This run uses the IHP SG13G2 PDK with a modified .lib file. The gates' delay, capacitance and power values were changed, so the results differ from those of the original IHP SG13G2. The other PDK files (.lef, .gds, wire RC) are unchanged.

==> config.mk <==
export PLATFORM = ihp-sg13g2
export DESIGN_NAME = lector_columnas_teclado
export DESIGN_NICKNAME = d
export VERILOG_FILES = /design/src/rtl/lector_columnas_teclado.sv
export SDC_FILE = /design/constraint.sdc
export NUM_CORES = 1
export LEC_CHECK = 0
export ABC_AREA = 1
export ABC_CLOCK_PERIOD_IN_PS = 4000
export BUFFER_PORTS_ARGS = -buffer_cell sg13g2_buf_4
export CAP_MARGIN = 10
export CELL_PAD_IN_SITES_DETAIL_PLACEMENT = 2
export CELL_PAD_IN_SITES_GLOBAL_PLACEMENT = 2
export CORE_MARGIN = 20
export CORE_UTILIZATION = 43
export DETAILED_ROUTE_END_ITERATION = 12
export GPL_TIMING_DRIVEN = 0
export HOLD_SLACK_MARGIN = 0.08
export LIB_FILES = /design/modified/sg13g2_stdcell_typ_1p20V_25C.lib
export PLACE_DENSITY = 0.95
export SYNTH_ARGS = -nofsm -noshare
export SYNTH_HDL_FRONTEND = slang
export SYNTH_SLANG_ARGS = --single-unit
==> constraint.sdc <==
create_clock -name clk -period 4 [get_ports clk]
set_input_delay 0.8 -clock clk [delete_from_list [all_inputs] [get_ports clk]]
set_output_delay 0.8 -clock clk [all_outputs]
set_load 0.05 [all_outputs]
==> src/rtl/lector_columnas_teclado.sv <==
// lector_columnas_teclado
// Column-side reader for a 4x4 matrix keypad. The row scanner (clk_sec domain)
// drives the rows one-hot in a 5-step frame 1111, 1000, 0100, 0010, 0001. This
// block watches the driven row pattern and the column sense lines on the fast
// clock, samples each row once after it has settled, decides per frame whether
// no key, one key or several keys are down, and debounces over whole frames.
//
// Ports:
//   clk          system clock, all logic on posedge
//   rst          asynchronous active-high reset
//   fila[3:0]    row pattern driven by the scanner (asynchronous to clk)
//   columna[3:0] column sense lines, active-high
//   tecla[3:0]   code (4*row + column) of the last accepted key, held
//   tecla_valida one-cycle pulse on press acceptance
//   tecla_suelta one-cycle pulse on release acceptance
//   presionada   high from press acceptance until release acceptance
//   multi_tecla  high when the last complete frame saw more than one key
module lector_columnas_teclado #(
  parameter int SETTLE     = 4,
  parameter int DEB_FRAMES = 3,
  parameter int CNT_W      = 8
) (
  input  logic       clk,
  input  logic       rst,
  input  logic [3:0] fila,
  input  logic [3:0] columna,
  output logic [3:0] tecla,
  output logic       tecla_valida,
  output logic       tecla_suelta,
  output logic       presionada,
  output logic       multi_tecla
);

  localparam int FW = $clog2(DEB_FRAMES + 1);

  typedef enum logic [1:0] {IDLE, DEB_PRESS, HELD, DEB_REL} estado_t;

  logic [3:0]       fila_m, fila_s, fila_prev;
  logic [3:0]       col_m, col_s;
  logic [CNT_W-1:0] settle_cnt;
  logic [3:0]       rows_seen;
  logic [1:0]       key_cnt;
  logic [3:0]       key_code;

  logic             fila_cambio, fila_valida, muestra, fin_trama, trama_ok;
  logic [1:0]       fila_idx, col_idx;
  logic [2:0]       col_ones, suma;
  logic             res_none, res_single, res_multi;

  estado_t          estado, estado_n;
  logic [3:0]       cand, cand_n;
  logic [FW-1:0]    cnt, cnt_n, cnt_inc;
  logic [3:0]       tecla_n;
  logic             valida_n, suelta_n, pres_n, multi_n;

  // Two-flop synchronizers for the row pattern and column lines, plus the
  // previous synchronized row pattern used for change detection.
  always_ff @(posedge clk or posedge rst) begin
    if (rst) begin
      fila_m    <= '0;
      fila_s    <= '0;
      fila_prev <= '0;
      col_m     <= '0;
      col_s     <= '0;
    end else begin
      fila_m    <= fila;
      fila_s    <= fila_m;
      fila_prev <= fila_s;
      col_m     <= columna;
      col_s     <= col_m;
    end
  end

  assign fila_cambio = (fila_s != fila_prev);

  // Settle counter: restarts on every row change and saturates at SETTLE, so
  // the value SETTLE-1 is seen exactly once per stable row pattern.
  always_ff @(posedge clk or posedge rst) begin
    if (rst) begin
      settle_cnt <= '0;
    end else if (fila_cambio) begin
      settle_cnt <= '0;
    end else if (settle_cnt != CNT_W'(SETTLE)) begin
      settle_cnt <= settle_cnt + CNT_W'(1);
    end
  end

  // Row index from the one-hot pattern; 1111 and anything else is not a row.
  always_comb begin
    fila_valida = 1'b1;
    fila_idx    = 2'd0;
    case (fila_s)
      4'b1000: fila_idx = 2'd0;
      4'b0100: fila_idx = 2'd1;
      4'b0010: fila_idx = 2'd2;
      4'b0001: fila_idx = 2'd3;
      default: fila_valida = 1'b0;
    endcase
  end

  // Column index counts from col_s[3]; only meaningful when one bit is set.
  always_comb begin
    if (col_s[3])      col_idx = 2'd0;
    else if (col_s[2]) col_idx = 2'd1;
    else if (col_s[1]) col_idx = 2'd2;
    else               col_idx = 2'd3;
  end

  assign col_ones  = {2'b00, col_s[0]} + {2'b00, col_s[1]} + {2'b00, col_s[2]} + {2'b00, col_s[3]};
  assign suma      = {1'b0, key_cnt} + col_ones;
  assign muestra   = !fila_cambio && fila_valida && (settle_cnt == CNT_W'(SETTLE - 1));
  assign fin_trama = fila_cambio && (fila_s == 4'b1111);
  assign trama_ok  = fin_trama && (rows_seen == 4'b1111);

  // Frame accumulator: which rows were sampled, a saturating key count
  // (0, 1, 2 meaning two or more) and the code of the first key found.
  always_ff @(posedge clk or posedge rst) begin
    if (rst) begin
      rows_seen <= '0;
      key_cnt   <= '0;
      key_code  <= '0;
    end else if (fin_trama) begin
      rows_seen <= '0;
      key_cnt   <= '0;
      key_code  <= '0;
    end else if (muestra) begin
      rows_seen <= rows_seen | (4'b0001 << fila_idx);
      key_cnt   <= (suma >= 3'd2) ? 2'd2 : suma[1:0];
      if (key_cnt == 2'd0 && col_ones == 3'd1) begin
        key_code <= {fila_idx, col_idx};
      end
    end
  end

  assign res_none   = (key_cnt == 2'd0);
  assign res_single = (key_cnt == 2'd1);
  assign res_multi  = (key_cnt == 2'd2);
  assign cnt_inc    = cnt + FW'(1);

  // Debounce FSM state and registered outputs.
  always_ff @(posedge clk or posedge rst) begin
    if (rst) begin
      estado       <= IDLE;
      cand         <= '0;
      cnt          <= '0;
      tecla        <= '0;
      tecla_valida <= 1'b0;
      tecla_suelta <= 1'b0;
      presionada   <= 1'b0;
      multi_tecla  <= 1'b0;
    end else begin
      estado       <= estado_n;
      cand         <= cand_n;
      cnt          <= cnt_n;
      tecla        <= tecla_n;
      tecla_valida <= valida_n;
      tecla_suelta <= suelta_n;
      presionada   <= pres_n;
      multi_tecla  <= multi_n;
    end
  end

  // Next-state logic. The FSM only moves on a complete frame; discarded frames
  // leave everything untouched, including multi_tecla.
  always_comb begin
    estado_n = estado;
    cand_n   = cand;
    cnt_n    = cnt;
    tecla_n  = tecla;
    valida_n = 1'b0;
    suelta_n = 1'b0;
    pres_n   = presionada;
    multi_n  = multi_tecla;
    if (trama_ok) begin
      multi_n = res_multi;
      case (estado)
        IDLE: begin
          if (res_single) begin
            if (DEB_FRAMES == 1) begin
              tecla_n  = key_code;
              valida_n = 1'b1;
              pres_n   = 1'b1;
              estado_n = HELD;
            end else begin
              cand_n   = key_code;
              cnt_n    = FW'(1);
              estado_n = DEB_PRESS;
            end
          end
        end
        DEB_PRESS: begin
          if (res_single) begin
            if (key_code == cand) begin
              if (cnt_inc == FW'(DEB_FRAMES)) begin
                tecla_n  = cand;
                valida_n = 1'b1;
                pres_n   = 1'b1;
                estado_n = HELD;
              end else begin
                cnt_n = cnt_inc;
              end
            end else begin
              cand_n = key_code;
              cnt_n  = FW'(1);
            end
          end else begin
            estado_n = IDLE;
          end
        end
        HELD: begin
          if (res_none) begin
            if (DEB_FRAMES == 1) begin
              suelta_n = 1'b1;
              pres_n   = 1'b0;
              estado_n = IDLE;
            end else begin
              cnt_n    = FW'(1);
              estado_n = DEB_REL;
            end
          end
        end
        DEB_REL: begin
          if (res_none) begin
            if (cnt_inc == FW'(DEB_FRAMES)) begin
              suelta_n = 1'b1;
              pres_n   = 1'b0;
              estado_n = IDLE;
            end else begin
              cnt_n = cnt_inc;
            end
          end else begin
            estado_n = HELD;
          end
        end
        default: estado_n = IDLE;
      endcase
    end
  end

endmodule

==> ihp-sg13g2_excerpts/config.mk <==
# Excerpt of ihp-sg13g2/config.mk
# The design's config.mk overrides what is set with ?=.
export DONT_USE_CELLS += \
sg13g2_lgcp_1 \
sg13g2_sighold \
sg13g2_slgcp_1 \
sg13g2_dfrbp_2
export IO_PLACER_V ?= Metal2
export IO_PLACER_H ?= Metal3
export CORE_MARGIN ?= 17.5
export PLACE_DENSITY ?= 0.65
export MIN_ROUTING_LAYER    ?= Metal2
export MAX_ROUTING_LAYER    ?= Metal5
==> ihp-sg13g2_excerpts/tech.lef <==
# Excerpt of ihp-sg13g2/lef/sg13g2_tech.lef
LAYER Metal2
  TYPE ROUTING ;
  DIRECTION VERTICAL ;
  PITCH 0.48 ;
  WIDTH 0.20 ;
END Metal2
LAYER Metal3
  TYPE ROUTING ;
  DIRECTION HORIZONTAL ;
  PITCH 0.42 ;
  WIDTH 0.20 ;
END Metal3
LAYER Metal4
  TYPE ROUTING ;
  DIRECTION VERTICAL ;
  PITCH 0.48 ;
  WIDTH 0.20 ;
END Metal4
LAYER Metal5
  TYPE ROUTING ;
  DIRECTION HORIZONTAL ;
  PITCH 0.42 ;
  WIDTH 0.20 ;
END Metal5
# Excerpt of ihp-sg13g2/lef/sg13g2_stdcell.lef
SITE CoreSite
  CLASS CORE ;
  SIZE 0.48 BY 3.78 ;
END CoreSite
==> ihp-sg13g2_excerpts/setRC.tcl <==
# Excerpt of ihp-sg13g2/setRC.tcl
# kohm/um and pF/um, for estimates until the routed wires are extracted.
set_layer_rc -layer Metal2 -resistance 2.53519E-03 -capacitance 1.69121E-04
set_layer_rc -layer Metal3 -resistance 1.54329E-03 -capacitance 1.82832E-04
set_layer_rc -layer Metal4 -resistance 6.31424E-04 -capacitance 1.66454E-04
set_layer_rc -layer Metal5 -resistance 6.84051E-04 -capacitance 8.57431E-05
set_wire_rc -signal -resistance 2.07259E-03 -capacitance 1.73072E-04
set_wire_rc -clock -resistance 2.48603E-03 -capacitance 1.44812E-04
==> ihp-sg13g2_excerpts/modified/cells.lib <==
/* Modified .lib (not the original IHP SG13G2 values) */
/* An excerpt, not the whole library; the values are the modified ones that the flow read. It holds,
   for a selection of cell families, the type with the most total area after synthesis of the first
   run. Some cells of the worst setup path after synthesis of the first run are included. Some of
   that path's arcs have their delay table, with only the index points near the path's slews and
   loads. Further tables are examples, with their first few index points only. Everything else is
   left out. */
/* /design/modified/sg13g2_stdcell_typ_1p20V_25C.lib (modified) */
library (sg13g2_stdcell_typ_1p20V_25C) {
  delay_model : table_lookup;
  capacitive_load_unit (1,pf);
  leakage_power_unit : "1pW";
  time_unit : "1ns";
  voltage_unit : "1V";
  input_threshold_pct_fall : 50;
  input_threshold_pct_rise : 50;
  nom_voltage : 1.2;
  output_threshold_pct_fall : 50;
  output_threshold_pct_rise : 50;
  slew_lower_threshold_pct_fall : 20;
  slew_lower_threshold_pct_rise : 20;
  slew_upper_threshold_pct_fall : 80;
  slew_upper_threshold_pct_rise : 80;
  power_lut_template (POWER_7x7ds1) {
    variable_1 : input_transition_time;
    variable_2 : total_output_net_capacitance;
  }
  lu_table_template (TIMING_DELAY_7x7ds1) {
    variable_1 : input_net_transition;
    variable_2 : total_output_net_capacitance;
  }
  power_lut_template (passive_POWER_7x1ds1) {
    variable_1 : input_transition_time;
  }
  cell (sg13g2_a21oi_1) {
    area : 9.072;
    cell_leakage_power : 172.86;
    pin (Y) {
      direction : "output";
      function : "!((A1*A2)+B1)";
      timing () {
        related_pin : "A1";
        timing_sense : negative_unate;
        timing_type : combinational;
        cell_rise (TIMING_DELAY_7x7ds1) {
          index_1 ("0.0186, 0.0966, 0.174");
          index_2 ("0.001, 0.0234, 0.039");
          values ( \
            "0.041281, 0.157259, 0.236488", \
            "0.0639301, 0.185823, 0.265425", \
            "0.0763282, 0.209838, 0.290453" \
          );
        }
      }
    }
    pin (A1) {
      direction : "input";
      capacitance : 0.00418935;
      rise_capacitance : 0.00415043;
      fall_capacitance : 0.00422827;
    }
    pin (A2) {
      direction : "input";
      capacitance : 0.00423879;
      rise_capacitance : 0.00430319;
      fall_capacitance : 0.00417439;
    }
    pin (B1) {
      direction : "input";
      capacitance : 0.00400082;
      rise_capacitance : 0.00409883;
      fall_capacitance : 0.00390283;
    }
  }
  cell (sg13g2_and3_1) {
    area : 12.7008;
    cell_leakage_power : 168.661;
    pin (X) {
      direction : "output";
      function : "(A*B*C)";
      timing () {
        related_pin : "A";
        timing_sense : positive_unate;
        timing_type : combinational;
        cell_rise (TIMING_DELAY_7x7ds1) {
          index_1 ("0.0186, 0.0966, 0.174");
          index_2 ("0.001, 0.0234, 0.039");
          values ( \
            "0.0988904, 0.182059, 0.230418", \
            "0.13387, 0.2176, 0.266276", \
            "0.159334, 0.244752, 0.293453" \
          );
        }
      }
    }
    pin (A) {
      direction : "input";
      capacitance : 0.00253572;
      rise_capacitance : 0.0025286;
      fall_capacitance : 0.00254283;
    }
    pin (B) {
      direction : "input";
      capacitance : 0.00251441;
      rise_capacitance : 0.00255653;
      fall_capacitance : 0.00247229;
    }
    pin (C) {
      direction : "input";
      capacitance : 0.00252248;
      rise_capacitance : 0.00257661;
      fall_capacitance : 0.00246835;
    }
  }
  cell (sg13g2_buf_4) {
    area : 14.5152;
    cell_leakage_power : 458.801;
    pin (X) {
      direction : "output";
      function : "A";
      timing () {
        related_pin : "A";
        timing_sense : positive_unate;
        timing_type : combinational;
        cell_rise (TIMING_DELAY_7x7ds1) {
          index_1 ("0.0186, 0.0966, 0.174");
          index_2 ("0.001, 0.0936, 0.156");
          values ( \
            "0.0573988, 0.118642, 0.1543", \
            "0.0911752, 0.153377, 0.188849", \
            "0.115076, 0.179281, 0.214616" \
          );
        }
      }
    }
    pin (A) {
      direction : "input";
      capacitance : 0.00484982;
      rise_capacitance : 0.00505555;
      fall_capacitance : 0.00464409;
    }
  }
  cell (sg13g2_dfrbpq_1) {
    area : 48.9888;
    cell_leakage_power : 510.516;
    pin (Q) {
      direction : "output";
      function : "IQ";
      timing () {
        related_pin : "CLK";
        timing_sense : non_unate;
        timing_type : rising_edge;
        cell_rise (TIMING_DELAY_7x7ds1) {
          index_1 ("0.0186, 0.0966, 0.174");
          index_2 ("0.001, 0.0234, 0.039");
          values ( \
            "0.182885, 0.259221, 0.3099", \
            "0.226843, 0.303851, 0.354667", \
            "0.256876, 0.333742, 0.384545" \
          );
        }
      }
    }
    pin (CLK) {
      direction : "input";
      capacitance : 0.0034344;
      rise_capacitance : 0.00368199;
      fall_capacitance : 0.00314555;
      internal_power () {
        rise_power (passive_POWER_7x1ds1) {
          index_1 ("0.0186, 0.0966");
          values ( \
            "0.00972118, 0.00938124" \
          );
        }
      }
    }
    pin (D) {
      direction : "input";
      capacitance : 0.00176033;
      rise_capacitance : 0.00174782;
      fall_capacitance : 0.00177285;
    }
    pin (RESET_B) {
      direction : "input";
      capacitance : 0.00630746;
      rise_capacitance : 0.00631977;
      fall_capacitance : 0.00629719;
    }
    ff (IQ,IQN) {
      clear : "RESET_B'";
      clocked_on : "CLK";
      next_state : "D";
    }
  }
  cell (sg13g2_inv_1) {
    area : 5.4432;
    cell_leakage_power : 63.6332;
    pin (Y) {
      direction : "output";
      function : "!(A)";
      timing () {
        related_pin : "A";
        timing_sense : negative_unate;
        timing_type : combinational;
        cell_rise (TIMING_DELAY_7x7ds1) {
          index_1 ("0.0186, 0.0966, 0.174");
          index_2 ("0.001, 0.0234, 0.039");
          values ( \
            "0.0248833, 0.102725, 0.155046", \
            "0.0481984, 0.154129, 0.208534", \
            "0.0598458, 0.194846, 0.255597" \
          );
        }
      }
    }
    pin (A) {
      direction : "input";
      capacitance : 0.00418648;
      rise_capacitance : 0.00426203;
      fall_capacitance : 0.00411094;
    }
  }
  cell (sg13g2_nand2_1) {
    area : 7.2576;
    cell_leakage_power : 131.618;
    pin (Y) {
      direction : "output";
      function : "!(A*B)";
      internal_power () {
        related_pin : "B";
        rise_power (POWER_7x7ds1) {
          index_1 ("0.0186, 0.0966");
          index_2 ("0.001, 0.0234, 0.039");
          values ( \
            "0.00153452, 0.00165058, 0.00163117", \
            "0.00141451, 0.0015435, 0.00154758" \
          );
        }
      }
    }
    pin (A) {
      direction : "input";
      capacitance : 0.00291479;
      rise_capacitance : 0.00295692;
      fall_capacitance : 0.00287266;
    }
    pin (B) {
      direction : "input";
      capacitance : 0.0030079;
      rise_capacitance : 0.00312699;
      fall_capacitance : 0.0028888;
    }
  }
  cell (sg13g2_nand3_1) {
    area : 9.072;
    pin (Y) {
      direction : "output";
      function : "!(A*B*C)";
      timing () {
        related_pin : "A";
        timing_sense : negative_unate;
        timing_type : combinational;
        cell_fall (TIMING_DELAY_7x7ds1) {
          index_1 ("0.0186, 0.0966, 0.174, 0.3294");
          index_2 ("0.001, 0.0234");
          values ( \
            "0.0417331, 0.171231", \
            "0.0659496, 0.206227", \
            "0.0813515, 0.239713", \
            "0.102739, 0.295647" \
          );
        }
      }
    }
    pin (A) {
      direction : "input";
      capacitance : 0.00290857;
      rise_capacitance : 0.0029449;
      fall_capacitance : 0.00287224;
    }
    pin (B) {
      direction : "input";
      capacitance : 0.00303958;
      rise_capacitance : 0.00314606;
      fall_capacitance : 0.00293311;
    }
    pin (C) {
      direction : "input";
      capacitance : 0.00300896;
      rise_capacitance : 0.00313125;
      fall_capacitance : 0.00288667;
    }
  }
  cell (sg13g2_nor2_1) {
    area : 7.2576;
    cell_leakage_power : 80.4358;
    pin (Y) {
      direction : "output";
      function : "!(A+B)";
    }
    pin (A) {
      direction : "input";
      capacitance : 0.00343597;
      rise_capacitance : 0.00340376;
      fall_capacitance : 0.00346817;
    }
    pin (B) {
      direction : "input";
      capacitance : 0.00329854;
      rise_capacitance : 0.00338183;
      fall_capacitance : 0.00321523;
    }
  }
  cell (sg13g2_nor2_2) {
    area : 10.8864;
    pin (Y) {
      direction : "output";
      function : "!(A+B)";
      timing () {
        related_pin : "A";
        timing_sense : negative_unate;
        timing_type : combinational;
        cell_rise (TIMING_DELAY_7x7ds1) {
          index_1 ("0.0186, 0.0966, 0.174");
          index_2 ("0.0234, 0.039, 0.0648");
          values ( \
            "0.133816, 0.190966, 0.285064", \
            "0.172491, 0.230644, 0.325275", \
            "0.20252, 0.264065, 0.360579" \
          );
        }
      }
    }
    pin (A) {
      direction : "input";
      capacitance : 0.00655775;
      rise_capacitance : 0.00650609;
      fall_capacitance : 0.00660942;
    }
    pin (B) {
      direction : "input";
      capacitance : 0.00633288;
      rise_capacitance : 0.00649877;
      fall_capacitance : 0.00616699;
    }
  }
  cell (sg13g2_o21ai_1) {
    area : 9.072;
    cell_leakage_power : 126.64;
    pin (Y) {
      direction : "output";
      function : "!((A1+A2)*B1)";
      timing () {
        related_pin : "A1";
        timing_sense : negative_unate;
        timing_type : combinational;
        cell_rise (TIMING_DELAY_7x7ds1) {
          index_1 ("0.0966, 0.174");
          index_2 ("0.001, 0.0234");
          values ( \
            "0.0743717, 0.199705", \
            "0.0888295, 0.221337" \
          );
        }
      }
      internal_power () {
        related_pin : "B1";
        rise_power (POWER_7x7ds1) {
          index_1 ("0.0186, 0.0966, 0.174");
          index_2 ("0.001, 0.0234");
          values ( \
            "0.00217494, 0.00283448", \
            "0.00197797, 0.00253137", \
            "0.0021684, 0.00234559" \
          );
        }
      }
    }
    pin (A1) {
      direction : "input";
      capacitance : 0.00330412;
      rise_capacitance : 0.0033949;
      fall_capacitance : 0.00321334;
    }
    pin (A2) {
      direction : "input";
      capacitance : 0.00327379;
      rise_capacitance : 0.00345699;
      fall_capacitance : 0.00309059;
    }
    pin (B1) {
      direction : "input";
      capacitance : 0.00314544;
      rise_capacitance : 0.00323363;
      fall_capacitance : 0.00305725;
    }
  }
  cell (sg13g2_or3_1) {
    area : 12.7008;
    cell_leakage_power : 196.296;
    pin (X) {
      direction : "output";
      function : "(A+B+C)";
      timing () {
        related_pin : "A";
        timing_sense : positive_unate;
        timing_type : combinational;
        cell_rise (TIMING_DELAY_7x7ds1) {
          index_1 ("0.0186, 0.0966");
          index_2 ("0.001, 0.0234");
          values ( \
            "0.0626197, 0.128231", \
            "0.102279, 0.168273" \
          );
        }
      }
    }
    pin (A) {
      direction : "input";
      capacitance : 0.00396917;
      rise_capacitance : 0.00398536;
      fall_capacitance : 0.003953;
    }
    pin (B) {
      direction : "input";
      capacitance : 0.00386727;
      rise_capacitance : 0.0039235;
      fall_capacitance : 0.00381105;
    }
    pin (C) {
      direction : "input";
      capacitance : 0.00367671;
      rise_capacitance : 0.00382407;
      fall_capacitance : 0.00352937;
    }
  }
  cell (sg13g2_xnor2_1) {
    area : 14.5152;
    cell_leakage_power : 218.139;
    pin (Y) {
      direction : "output";
      function : "!(A^B)";
      timing () {
        related_pin : "A";
        timing_sense : non_unate;
        timing_type : combinational;
        cell_rise (TIMING_DELAY_7x7ds1) {
          index_1 ("0.0186, 0.0966");
          index_2 ("0.001, 0.0234, 0.039");
          values ( \
            "0.0543961, 0.186415, 0.276347", \
            "0.0819378, 0.218583, 0.308879" \
          );
        }
      }
    }
    pin (A) {
      direction : "input";
      capacitance : 0.0084889;
      rise_capacitance : 0.00853902;
      fall_capacitance : 0.00843879;
    }
    pin (B) {
      direction : "input";
      capacitance : 0.00768335;
      rise_capacitance : 0.00771551;
      fall_capacitance : 0.00765119;
    }
  }
}
(results with the modified .lib)
# == Word level (Yosys, flattened, before mapping) ==
# Cells that the tools add are included.
# word_totals
register_bits,54
latchBits,0
mem_bits_rw,0
romBits,0
inputBits,10
out_inout_bits,8
word_cells,121
mem_count,0
# op_classes
addsub,6
mul,0
n_div,0
order_cmp,1
n_eq_ne,28
shifts,1
muxes,47
n_bitwise,1
reduce_logical,20
# ops
op,count
2-bit two-way mux,17
4-bit two-way mux,8
8-bit two-way mux,2
2-bit != test (second input constant),8
2-bit case mux with 4 select lines,2
1-bit two-way mux,15
5-bit AND reduction,3
4-bit equality test (second input constant),3
2-bit nonzero test,5
3-bit != test (second input constant),3
8-bit by 1-bit adder with 8-bit output (second input constant),1
2-bit equality test (second input constant),4
8-bit by 2-bit equality test with 1-bit output (second input constant),1
8-bit by 3-bit != test with 1-bit output (second input constant),1
4-bit case mux with 2 select lines,1
7-bit AND reduction,1
2-bit case mux with 3 select lines,1
6-bit AND reduction,1
1-bit logical AND,5
2-bit by 1-bit equality test with 1-bit output (second input constant),2
4-bit by 1-bit equality test with 1-bit output (second input constant),1
4-bit by 2-bit equality test with 1-bit output (second input constant),1
4-bit by 3-bit equality test with 1-bit output (second input constant),1
4-bit equality test,1
15 further kinds,16

# == Longest topological paths before layout ==
# Gate-level depths: netlist of the first run.
# logic_depth
word_depth,8
mapped_depth,11
ltp_nobuf,11

# == Worst setup path after synthesis of the first run ==
# No wires, ideal clock.
# synth_timing
kind,flip-flop to flip-flop
startpoint,reg fila_s[1]
endpoint,reg key_code[2]
setup_time_ns,0.147
t_arrival_ns,1.009
required_ns,3.853
setup_slack_ns,2.844
stages_incl_launch_ff,9
n_path_buf,0
period_less_slack_ns,1.156
cell_sequence,dfrbpq_1 > nand2_1 > nand2_2 > nand2_2 > nor2_2 > nand3_1 > o21ai_1 > nand2_1 > o21ai_1
# synth_between
elab_chain_len,7
elab_cells_between_ends,19
classes_between,eq/ne: 6; mux: 5; reduce/logical: 8
# synth_rtl
element,line_no,text
"start, declared",38,"logic [3:0] fila_m, fila_s, fila_prev;"
"start signal, assigned",67,fila_s <= fila_m;
"4-bit by 1-bit equality test with 1-bit output, or another cell as far along",92,case (fila_s)
4-bit OR reduction (no source line),n/a,
1-bit two-way mux,92,
1-bit logical AND (2 in a row),111,assign muestra = !fila_cambio && fila_valida && (settle_cnt == CNT_W'(SETTLE - 1));
2-bit nonzero test (no source line),n/a,
2-bit AND reduction (no source line),n/a,
"end signal, assigned",130,"key_code <= {fila_idx, col_idx};"
"end, declared",43,logic [3:0] key_code;
# Several ways; a longest one is shown, not always the timed one. The select of a mux whose other input is x is not followed.
# A chain may end at the register's enable or synchronous reset.

# == Cells and area after synthesis of the first run, for the excerpt's cell types ==
# synth_cell_usage
cell,count,total_area_um2
dfrbpq_1,54,2645.4
nand2_1,65,471.7
o21ai_1,27,244.9
inv_1,40,217.7
nand3_1,18,163.3
nor2_1,19,137.9
a21oi_1,9,81.6
xnor2_1,5,72.6
nor2_2,3,32.7
buf_4,1,14.5
and3_1,1,12.7
or3_1,1,12.7
other types (14),34,355.6
total,277,4463.4

# == Cell delays on the worst setup path before layout of the first run ==
# No wires, ideal clock.
# synth_launch
kind,flip-flop to flip-flop
launch_clock_arrival_ns,0.0000
# synth_arcs
cell,pins,edges,input_transition_ns,load_pF,cell_delay_ns
dfrbpq_1,CLK to Q,rise to rise,0.0000,0.0282,0.2641
nand2_1,A to Y,rise to fall,0.1431,0.0055,0.0819
nand2_2,B to Y,fall to rise,0.0617,0.0060,0.0440
nand2_2,B to Y,rise to fall,0.0322,0.0136,0.0625
nor2_2,A to Y,fall to rise,0.0527,0.0243,0.1541
nand3_1,A to Y,rise to fall,0.1512,0.0073,0.1200
o21ai_1,A1 to Y,fall to rise,0.0989,0.0192,0.1767
nand2_1,A to Y,rise to fall,0.1742,0.0031,0.0743
o21ai_1,B1 to Y,fall to rise,0.0546,0.0018,0.0312
# synth_capture
t_arrival_ns,1.0088
required_ns,3.8527
setup_slack_ns,2.8439

(results with the modified .lib)
==> results.toml, run 1 <==
[critical_path]
worst_setup_path_end_kind = "async pin"
largest_driver_fanout_on_the_critical_path = 8
worst-endpoint-required_ns = 3.99
startpoint_type = "input port"
worst-setup-path-type = "input port to async pin"
cp_data_arrival_time_ns = 1.56

[place]
io_buffers = 17
place.detailed.instances = 307
dpl_worst_slack_ns = 2.207
place_hpwl_mm = 5.777
weighted_congestion_reported_at_the_end_of_routability_driven_placement = 0.4891

[run_status]
run_status = "finished, final reports clean"

[clocking]
cts_htree_levels = 3
cts_hold_buf = 0
cts.sink_count = 54
post_cts_resized = 0
tritoncts_clock_tree = "built"
cts.clk_slew.worst_paths_ns = 0.04
cts_max_path_buffers = 2
numCtsBuffers = 9
cts_setup_buffers = 0
root_buffer_selected_by_cts = "buf_4"
clk_latency_ns = 0.20

[synthesis]
portion_of_netlist_area_occupied_by_mux_cells = 0
synth_xor_area_frac = 0.01951
synth.yosys.seq_area_share = 0.5927
synthesis.instances = 277
yosysTopAreaCellShare = 0.5927
syn_avg_cell_area_um2 = 16.11
top_cells_by_area_in_the_synthesized_netlist = "dfrbpq_1 (59%), nand2_1 (11%), o21ai_1 (5.5%)"
nets_in_the_synthesized_netlist = 287
synth-warning-count = 1
synthFlopType = "dfrbpq_1"
yosysUniqueCellTypes = 26
synth.ff_latch_count = 54
synth_compound_area_frac = 0.07317
dominant_combinational_cell_family_by_area_after_synthesis = "simple AND/OR/NAND/NOR gates"
synth-simple-area-share = 0.2528
cell_area_after_synthesis_mm2 = 0.004463
netlist_top_cells_count = "nand2_1 (65), dfrbpq_1 (54), inv_1 (40)"
synth_top_cell_by_area = "dfrbpq_1"
synth.most_common_cell = "nand2_1"

[power_and_ir_drop]
power_per_cell_area_mw_per_mm2 = 196.2
p_leak_nw = 427.2
p_total_uw = 971.8
vdd.ir_drop.worst_uv = 2306

[floorplanning]
rows = 26
core_area_mm2 = 0.009954
design.portCount = 18
fp.dieW_um = 141.9
floorplan.initialDensity = 0.4484
die_area_mm2 = 0.02013
dieHeight_um = 141.9
tap-cell-count = 0

[detailed_routing]
detail_route.first_pass.iterations = 4
metal4RoutedLength_um = 50
detail_route.iter0.violations = 88
metal2Wirelength_mm = 4.558
num_vias = 1820
routed_wl_mm = 7.471
avgRoutedWirePerCell_um = 23.49
wl_metal3_mm = 2.862
remaining_drc_errors = 0
detail_route.vias_per_cell = 5.723
antenna_left = 0

[grt]
vias_in_the_first_global_route = 1979
grt_first_pass_wirelength_mm = 12.50
grt_antenna_before_repair = 0
groute.usage.overall = 0.05562
maximum_number_of_pins_on_one_net_before_global_route_repair = 9
globalRoute.totalOverflow = 0

[job]
reported_max_cap_violation_count = 0

[timing]
sum_of_negative_setup_slack_ns = 0
finalHoldViolations = 0
relSlewSlack = 0.9059
drv_fanout = 0
setup_viol = 0
timing.final.ws_setup_ns = 2.433
setup_repair_after_global_routing_missed_its_margin = "false"
max_freq_mhz = 638.0
maxSlewViolCount = 0
fin_crit_sh = 0.3918
finalCriticalPeriod_ns = 1.567
max_slew.worst_pin.slew_ns = 0.2359
timing.clock.skew_ns = 0.004926

[cells_and_area]
multi_input_area_mm2 = 0.001542
final_nets = 328
finalCoreUtilization = 0.4976
antenna_cells_inserted = 0
post_route_cells_drive_above_1_share = 0.1478
fill_cells = 643
area.growth.synth_to_final_pct = 10.98
fin_cells = 318
regArea_mm2 = 0.002645

[hold_path]
hold_path_class = "flop to flop"
## cells in the final DEF (no fill, tap or decap), drive strengths merged
cell type  count
a21oi          9
and2           1
and3           1
buf           43
dfrbpq        54
inv           44
nand2         71
nand2b        10
nand3         18
nand4          3
nor2          22
nor2b          2
nor3           5
o21ai         27
or2            1
or3            1
xnor2          5
xor2           1
## area by class of cell
type | count | area share
buffer | 2 | 0.004396
multi-input combinational | 177 | 0.3114
timing repair buffer | 30 | 0.06886
clock buffer | 11 | 0.03004
sequential | 54 | 0.5341
inverter | 44 | 0.05128
## path summary, 6_finish.rpt
| check | slack (ns) | startpoint | depth (start not counted) | end |
|---|---|---|---|---|
| worst max-delay path | 2.43 | rst | 6 | fila_s[3] |
| worst min-delay path | 0.23 | col_m[1] | 0 | col_s[1] |
| worst max register to register | 2.61 | fila_s[1] | 8 | key_code[0] |
| worst min register to register | 0.23 | col_m[1] | 0 | col_s[1] |
| max in group clk | 2.61 | fila_s[1] | 8 | key_code[0] |
| min in group asynchronous | 0.99 | rst | 3 | settle_cnt[1] |
## worst max-delay path, cell delays in order
cell,delay [ns]
buf_4,0.05
inv_1,0.07
buf_1,0.13
buf_1,0.15
buf_1,0.15
buf_1,0.21
## power by group
part | total, mW | internal (mW) | switching, mW
clock network | 0.245 | 0.116 | 0.128
registers | 0.666 | 0.655 | 0.0112
logic | 0.0607 | 0.0223 | 0.0384
## state kept, by name (all words and copies together), names as in the netlist, 4 cells and up
| register | flops |
|---|---|
| settle_cnt | 8 |
| rows_seen | 4 |
| fila_prev | 4 |
| key_code | 4 |
| fila_s | 4 |
| tecla | 4 |
| fila_m | 4 |
| col_s | 4 |
| col_m | 4 |
| cand | 4 |
## metal layers
metal   global-route usage  vias up  share of wire
Metal4                   0        0         0.0067
Metal1                   -      997              -
Metal3             0.07468       17           0.38
Metal2              0.1586      806           0.61
Metal5                   0        -              0
## metrics by stage
stage	hold WS, ns	cell area (µm²)
2_1_floorplan	0.2172	4463
3_3_place_gp	0.2172	4710
3_5_place_dp	0.2200	4805
4_1_cts	0.2346	4953
5_1_grt	0.2404	4953
6_report	0.2324	4953
## cells by family after synthesis
logic type,after synthesis
AOI/OAI and AO/OA,36
xor gates and xnor gates,6
DFF,54
buffers and inverters,46
and+or+nand+nor,135
No activity file was read; power rests on OpenSTA's default activity.
==> run 2: changes to the inputs <==
Settings changed: ABC_CLOCK_PERIOD_IN_PS 4000 to 1500, CORE_UTILIZATION 43 to 39, PLACE_DENSITY 0.95 to 0.9.
Clock period 4 ns to 1.5 ns, I/O delays scaled along.
(results with the modified .lib)
==> results.toml, run 2 (same netlist as run 1, synthesis figures left out) <==
[run_status]
run_status = "finished, final reports clean"

[timing]
finalCriticalPeriod_ns = 1.361
relSlewSlack = 0.9064
sum_of_negative_setup_slack_ns = 0
drv_fanout = 0
finalHoldWorstSlack_ns = 0.1835
max_freq_mhz = 734.9
setup_viol = 0
max_slew.worst_pin.slew_ns = 0.2346
timing.clock.skew_ns = 0.004386
finalHoldViolations = 0
timing.final.ws_setup_ns = 0.1393
maxSlewViolCount = 0
fin_crit_sh = 0.9071

[detailed_routing]
routed_wl_mm = 7.431
detail_route.first_pass.iterations = 4
detail_route.iter0.violations = 66
antenna_left = 0
avgRoutedWirePerCell_um = 22.86
detail_route.vias_per_cell = 5.588
num_vias = 1816
remaining_drc_errors = 0

[clocking]
root_buffer_selected_by_cts = "buf_4"
numCtsBuffers = 9
cts_max_path_buffers = 2
cts.clk_slew.worst_paths_ns = 0.04
clk_latency_ns = 0.20
cts.sink_count = 54
cts_htree_levels = 3
tritoncts_clock_tree = "built"

[floorplanning]
die_area_mm2 = 0.02160
fp.dieW_um = 147.0
tap-cell-count = 0
design.portCount = 18
dieHeight_um = 147.0
floorplan.initialDensity = 0.4104
core_area_mm2 = 0.01088
rows = 27

[grt]
vias_in_the_first_global_route = 2020
groute.layer.metal2.usage = 0.1344
grt_first_pass_wirelength_mm = 12.12
grt_antenna_before_repair = 0
metal4_usage = 0
groute.usage.overall = 0.04941
grt.busiest_layer = "Metal2"
maximum_number_of_pins_on_one_net_before_global_route_repair = 9
groute.layer.metal3.usage = 0.07108
globalRoute.totalOverflow = 0

[critical_path]
cp_data_arrival_time_ns = 1.42
crit_chain = "nand2_1 -> nand2_2 -> nand2_2 -> nor2_2 -> nand3_1 -> o21ai_1 -> buf_2 -> buf_1 -> o21ai_1"
worst_setup_path_end_kind = "flop"
slowest_stage = "dfrbpq_1"
worst-endpoint-required_ns = 1.56
worst_path_largest_cell_delay_ns = 0.31
startpoint_type = "flop"
largest_driver_fanout_on_the_critical_path = 8
worst-setup-path-type = "flop to flop"

[job]
reported_max_cap_violation_count = 0

[cells_and_area]
most-common-layout-cells = "nand2_1 (65), dfrbpq_1 (54), inv_1 (39), o21ai_1 (27), buf_4 (27)"
fill_cells = 711
largest_register_ff_count = 8
layout.cells.most_common = "nand2_1"
area.growth.synth_to_final_pct = 12.24
final_nets = 335
post_route_cells_drive_above_1_share = 0.1538
antenna_cells_inserted = 0
multi_input_area_mm2 = 0.001542
regArea_mm2 = 0.002645
register_with_the_most_flip_flops = "settle_cnt"

[power_and_ir_drop]
p_leak_nw = 498.6
p_total_mw = 2.588
power_per_cell_area_mw_per_mm2 = 516.6
vdd.ir_drop.worst_uv = 5759

[place]
place_hpwl_mm = 5.612
weighted_congestion_reported_at_the_end_of_routability_driven_placement = 0.4898
dpl_worst_slack_ns = 0.07189
io_buffers = 17

[hold_path]
hold_path_class = "input port to flop"
==> run 2: cell types whose count changed in the layout (fill, tap and decap cells not counted), sizes merged <==
cell,before,now
buf,43,50
==> run 2: final cells by class <==
cell class	count	area share
plain buffers	2	0.004346
clock buffers	11	0.02970
inverters	44	0.05107
multi-input cells	177	0.3079
flip-flops and latches	54	0.5281
repair buffers	37	0.07896
==> run 2: repair_timing <==
item,in CTS,in global routing
setup buffers,0,8
gates resized for setup,0,0
endpoints found under the setup margin,0,13
hold buffers,0,0
==> run 2: worst paths after layout <==
| check | from | endpoint | slack (ns) | cells after the start |
|---|---|---|---|---|
| max | fila_s[1] | key_code[3] | 0.14 | 9 |
| min | columna[0] | col_m[0] | 0.18 | 1 |
| max reg2reg | fila_s[1] | key_code[3] | 0.14 | 9 |
| min reg2reg | col_m[1] | col_s[1] | 0.23 | 0 |
| max in group asynchronous | rst | col_m[2] | 0.73 | 4 |
| min in group asynchronous | rst | col_s[1] | 0.50 | 3 |
==> run 2: critical path: cells and delay by family (launching register included) <==
family | cells | cell delay (ns)
and+or+nand+nor | 5 | 0.59
DFF | 1 | 0.31
buffers and inverters | 2 | 0.17
AOI/OAI and AO/OA | 2 | 0.15
==> run 2: stage by stage <==
step	utilization	cell area [µm²]	cells
3_3_place_gp	0.4333	4712	294
4_1_cts	0.4550	4948	317
5_1_grt	0.4606	5010	325
2_1_floorplan	-	4465	277
3_5_place_dp	0.4413	4799	306
6_report	0.4606	5010	325
==> run 2: where the power goes <==
part | switching, mW | total, mW | internal (mW)
registers | 0.0301 | 1.78 | 1.75
clock network | 0.337 | 0.647 | 0.310
logic | 0.104 | 0.164 | 0.0599
==> run 2: per-layer routing <==
layer / wire [µm] / vias up
Metal1: - / 1009
Metal2: 4532 / 798
Metal3: 2865 / 9
Metal4: 33 / 0
Metal5: 0 / -
==> run 3: changes to the inputs <==
Settings changed: ABC_AREA 1 to default, CORE_UTILIZATION 39 to 42, CTS_CLUSTER_SIZE from default to 8, REMOVE_ABC_BUFFERS from default to 1.
(results with the modified .lib)
==> results.toml, run 3 <==
[grt]
grt_antenna_before_repair = 0
maximum_number_of_pins_on_one_net_before_global_route_repair = 9
groute.usage.overall = 0.05301
vias_in_the_first_global_route = 1708
globalRoute.totalOverflow = 0
grt_first_pass_wirelength_mm = 11.53

[critical_path]
critical_path.most_common_cell = "buf_2"
crit_chain = "buf_4 -> xnor2_1 -> nand4_1 -> buf_2 -> buf_2 -> nor3_2 -> and2_1 -> mux2_1"
worst_path_largest_cell_delay_ns = 0.25
startpoint_type = "flop"
worst_setup_path_end_kind = "flop"
largest_driver_fanout_on_the_critical_path = 8
critPathBufInv = 3
worst-setup-path-type = "flop to flop"
slowest_stage = "dfrbpq_2"
worst-endpoint-required_ns = 1.56
cp_data_arrival_time_ns = 1.53
critPathTopFamily = "simple AND/OR/NAND/NOR gates"

[detailed_routing]
num_vias = 1588
antenna_left = 0
detail_route.iter0.violations = 78
avgRoutedWirePerCell_um = 28.84
detail_route.vias_per_cell = 6.302
routed_wl_mm = 7.267
detail_route.first_pass.iterations = 4
remaining_drc_errors = 0

[clocking]
numCtsBuffers = 9
tritoncts_clock_tree = "built"
root_buffer_selected_by_cts = "buf_4"
cts_hold_buf = 0
cts.clk_slew.worst_paths_ns = 0.05
cts_max_path_buffers = 2
cts_htree_levels = 3
clk_latency_ns = 0.20
cts.sink_count = 54

[cells_and_area]
most-common-layout-cells = "dfrbpq_1 (51), buf_4 (30), nor2_1 (15), buf_1 (15), xnor2_1 (13)"
finalCoreUtilization = 0.4905
largest_register_ff_count = 8
area.growth.synth_to_final_pct = 12.74
antenna_cells_inserted = 0
post_route_cells_drive_above_1_share = 0.2063
register_with_the_most_flip_flops = "settle_cnt"
layout.cells.most_common = "dfrbpq_1"
final_nets = 262
fill_cells = 608
fin_cells = 252

[timing]
setup_viol = 0
finalHoldWorstSlack_ns = 0.1793
max_slew.worst_pin.slew_ns = 0.3544
maxSlewViolCount = 0
drv_fanout = 0
max_freq_mhz = 683.9
sum_of_negative_setup_slack_ns = 0
fin_crit_sh = 0.9749
timing.clock.skew_ns = 0.005645
timing.final.ws_setup_ns = 0.03770
relSlewSlack = 0.8587
finalCriticalPeriod_ns = 1.462
finalHoldViolations = 0

[synthesis]
top_cells_by_area_in_the_synthesized_netlist = "dfrbpq_1 (61%), mux2_1 (4.6%), xnor2_1 (4.4%)"
synth.most_common_cell = "dfrbpq_1"
synth.ff_latch_count = 54
yosysUniqueCellTypes = 29
yosysTopAreaCellShare = 0.6108
synth.yosys.seq_area_share = 0.6108
synth-warning-count = 1
synthFlopType = "dfrbpq_1"
synth_top_cell_by_area = "dfrbpq_1"
cell_area_after_synthesis_mm2 = 0.004331
synthesis.instances = 206
syn_avg_cell_area_um2 = 21.02
netlist_top_cells_count = "dfrbpq_1 (54), nor2_1 (17), xnor2_1 (13)"

[floorplanning]
core_area_mm2 = 0.009954
fp.dieW_um = 141.5
tap-cell-count = 0
rows = 26
design.portCount = 18
floorplan.initialDensity = 0.4351
dieHeight_um = 141.5
die_area_mm2 = 0.02004

[place]
place.detailed.instances = 233
dpl_worst_slack_ns = -0.3195
weighted_congestion_reported_at_the_end_of_routability_driven_placement = 0.4916
place_hpwl_mm = 5.495
io_buffers = 17

[power_and_ir_drop]
cell_internal_pwr_mw = 2.094
p_leak_nw = 441.3
vdd.ir_drop.worst_uv = 5975
power.net_switching_uw = 436.0
portion_of_total_power_attributed_to_the_clock_network = 0.261
p_comb_frac = 0.050
seq_power_share = 0.690
p_sw_frac = 0.1723
power_per_cell_area_mw_per_mm2 = 518.2

[run_status]
run_status = "finished, final reports clean"

[job]
reported_max_cap_violation_count = 0

[hold_path]
hold_path_class = "input port to flop"
[run 3: cells by family (layout without fill, tap and decap cells)]
logic type             after synthesis  in the layout  share of synthesized area
AND/OR/NAND/NOR                     75             75                     0.1730
flip-flops                          54             54                     0.6108
AO/OA/AOI/OAI                       28             28                    0.06451
XOR/XNOR                            20             20                    0.06703
buffers and inverters               18             64                    0.03854
multiplexers                        11             11                    0.04608
[run 3: area by class of cell]
class,instances,area (µm²),area share
flip-flops and latches,54,2651,0.5429
multi-input cells,134,1555,0.3185
repair buffers,42,468.1,0.09588
clock buffers,11,148.8,0.03047
inverters,11,59.88,0.01226
[run 3: path summary, 6_finish.rpt]
check	from	to	slack, ns	cells after the start
min reg2reg	col_m[0]	col_s[0]	0.23	0
max reg2reg	fila_s[2]	key_cnt[1]	0.04	8
max	fila_s[2]	key_cnt[1]	0.04	8
max in group asynchronous	rst	fila_m[1]	0.33	6
min	columna[3]	col_m[3]	0.18	1
min in group asynchronous	rst	tecla[0]	0.50	3
[run 3: power by group through the flow]
stage / registers [mW] / logic, mW / clock network, mW
floorplan: 1.77 / 0.0687 / 0
global placement: 1.77 / 0.0947 / 0
detailed placement: 1.76 / 0.119 / 0
CTS: 1.74 / 0.122 / 0.678
global route: 1.74 / 0.137 / 0.724
finish: 1.74 / 0.125 / 0.660
[run 3: routing by layer]
metal   share of wire  wire length (µm)  GRT usage
Metal4         0.0054                39          0
Metal2           0.60              4390     0.1479
Metal3           0.39              2837    0.07367
Metal5              0                 0          0
[run 3: metrics by stage]
| stage | instance area [µm²] | power (mW) |
|---|---|---|
| finish | 4883 | 2.530 |
| global route | 4883 | 2.605 |
| CTS | 4805 | 2.542 |
| detailed placement | 4594 | 1.882 |
| global placement | 4471 | 1.870 |
| floorplan | 4224 | 1.837 |
[run 3: what timing repair did]
item	4_1_cts	5_1_grt
pin swaps	4	7
cloned	0	0
setup buffers	4	4
gates resized for setup	9	12
endpoints found under the setup margin	16	19
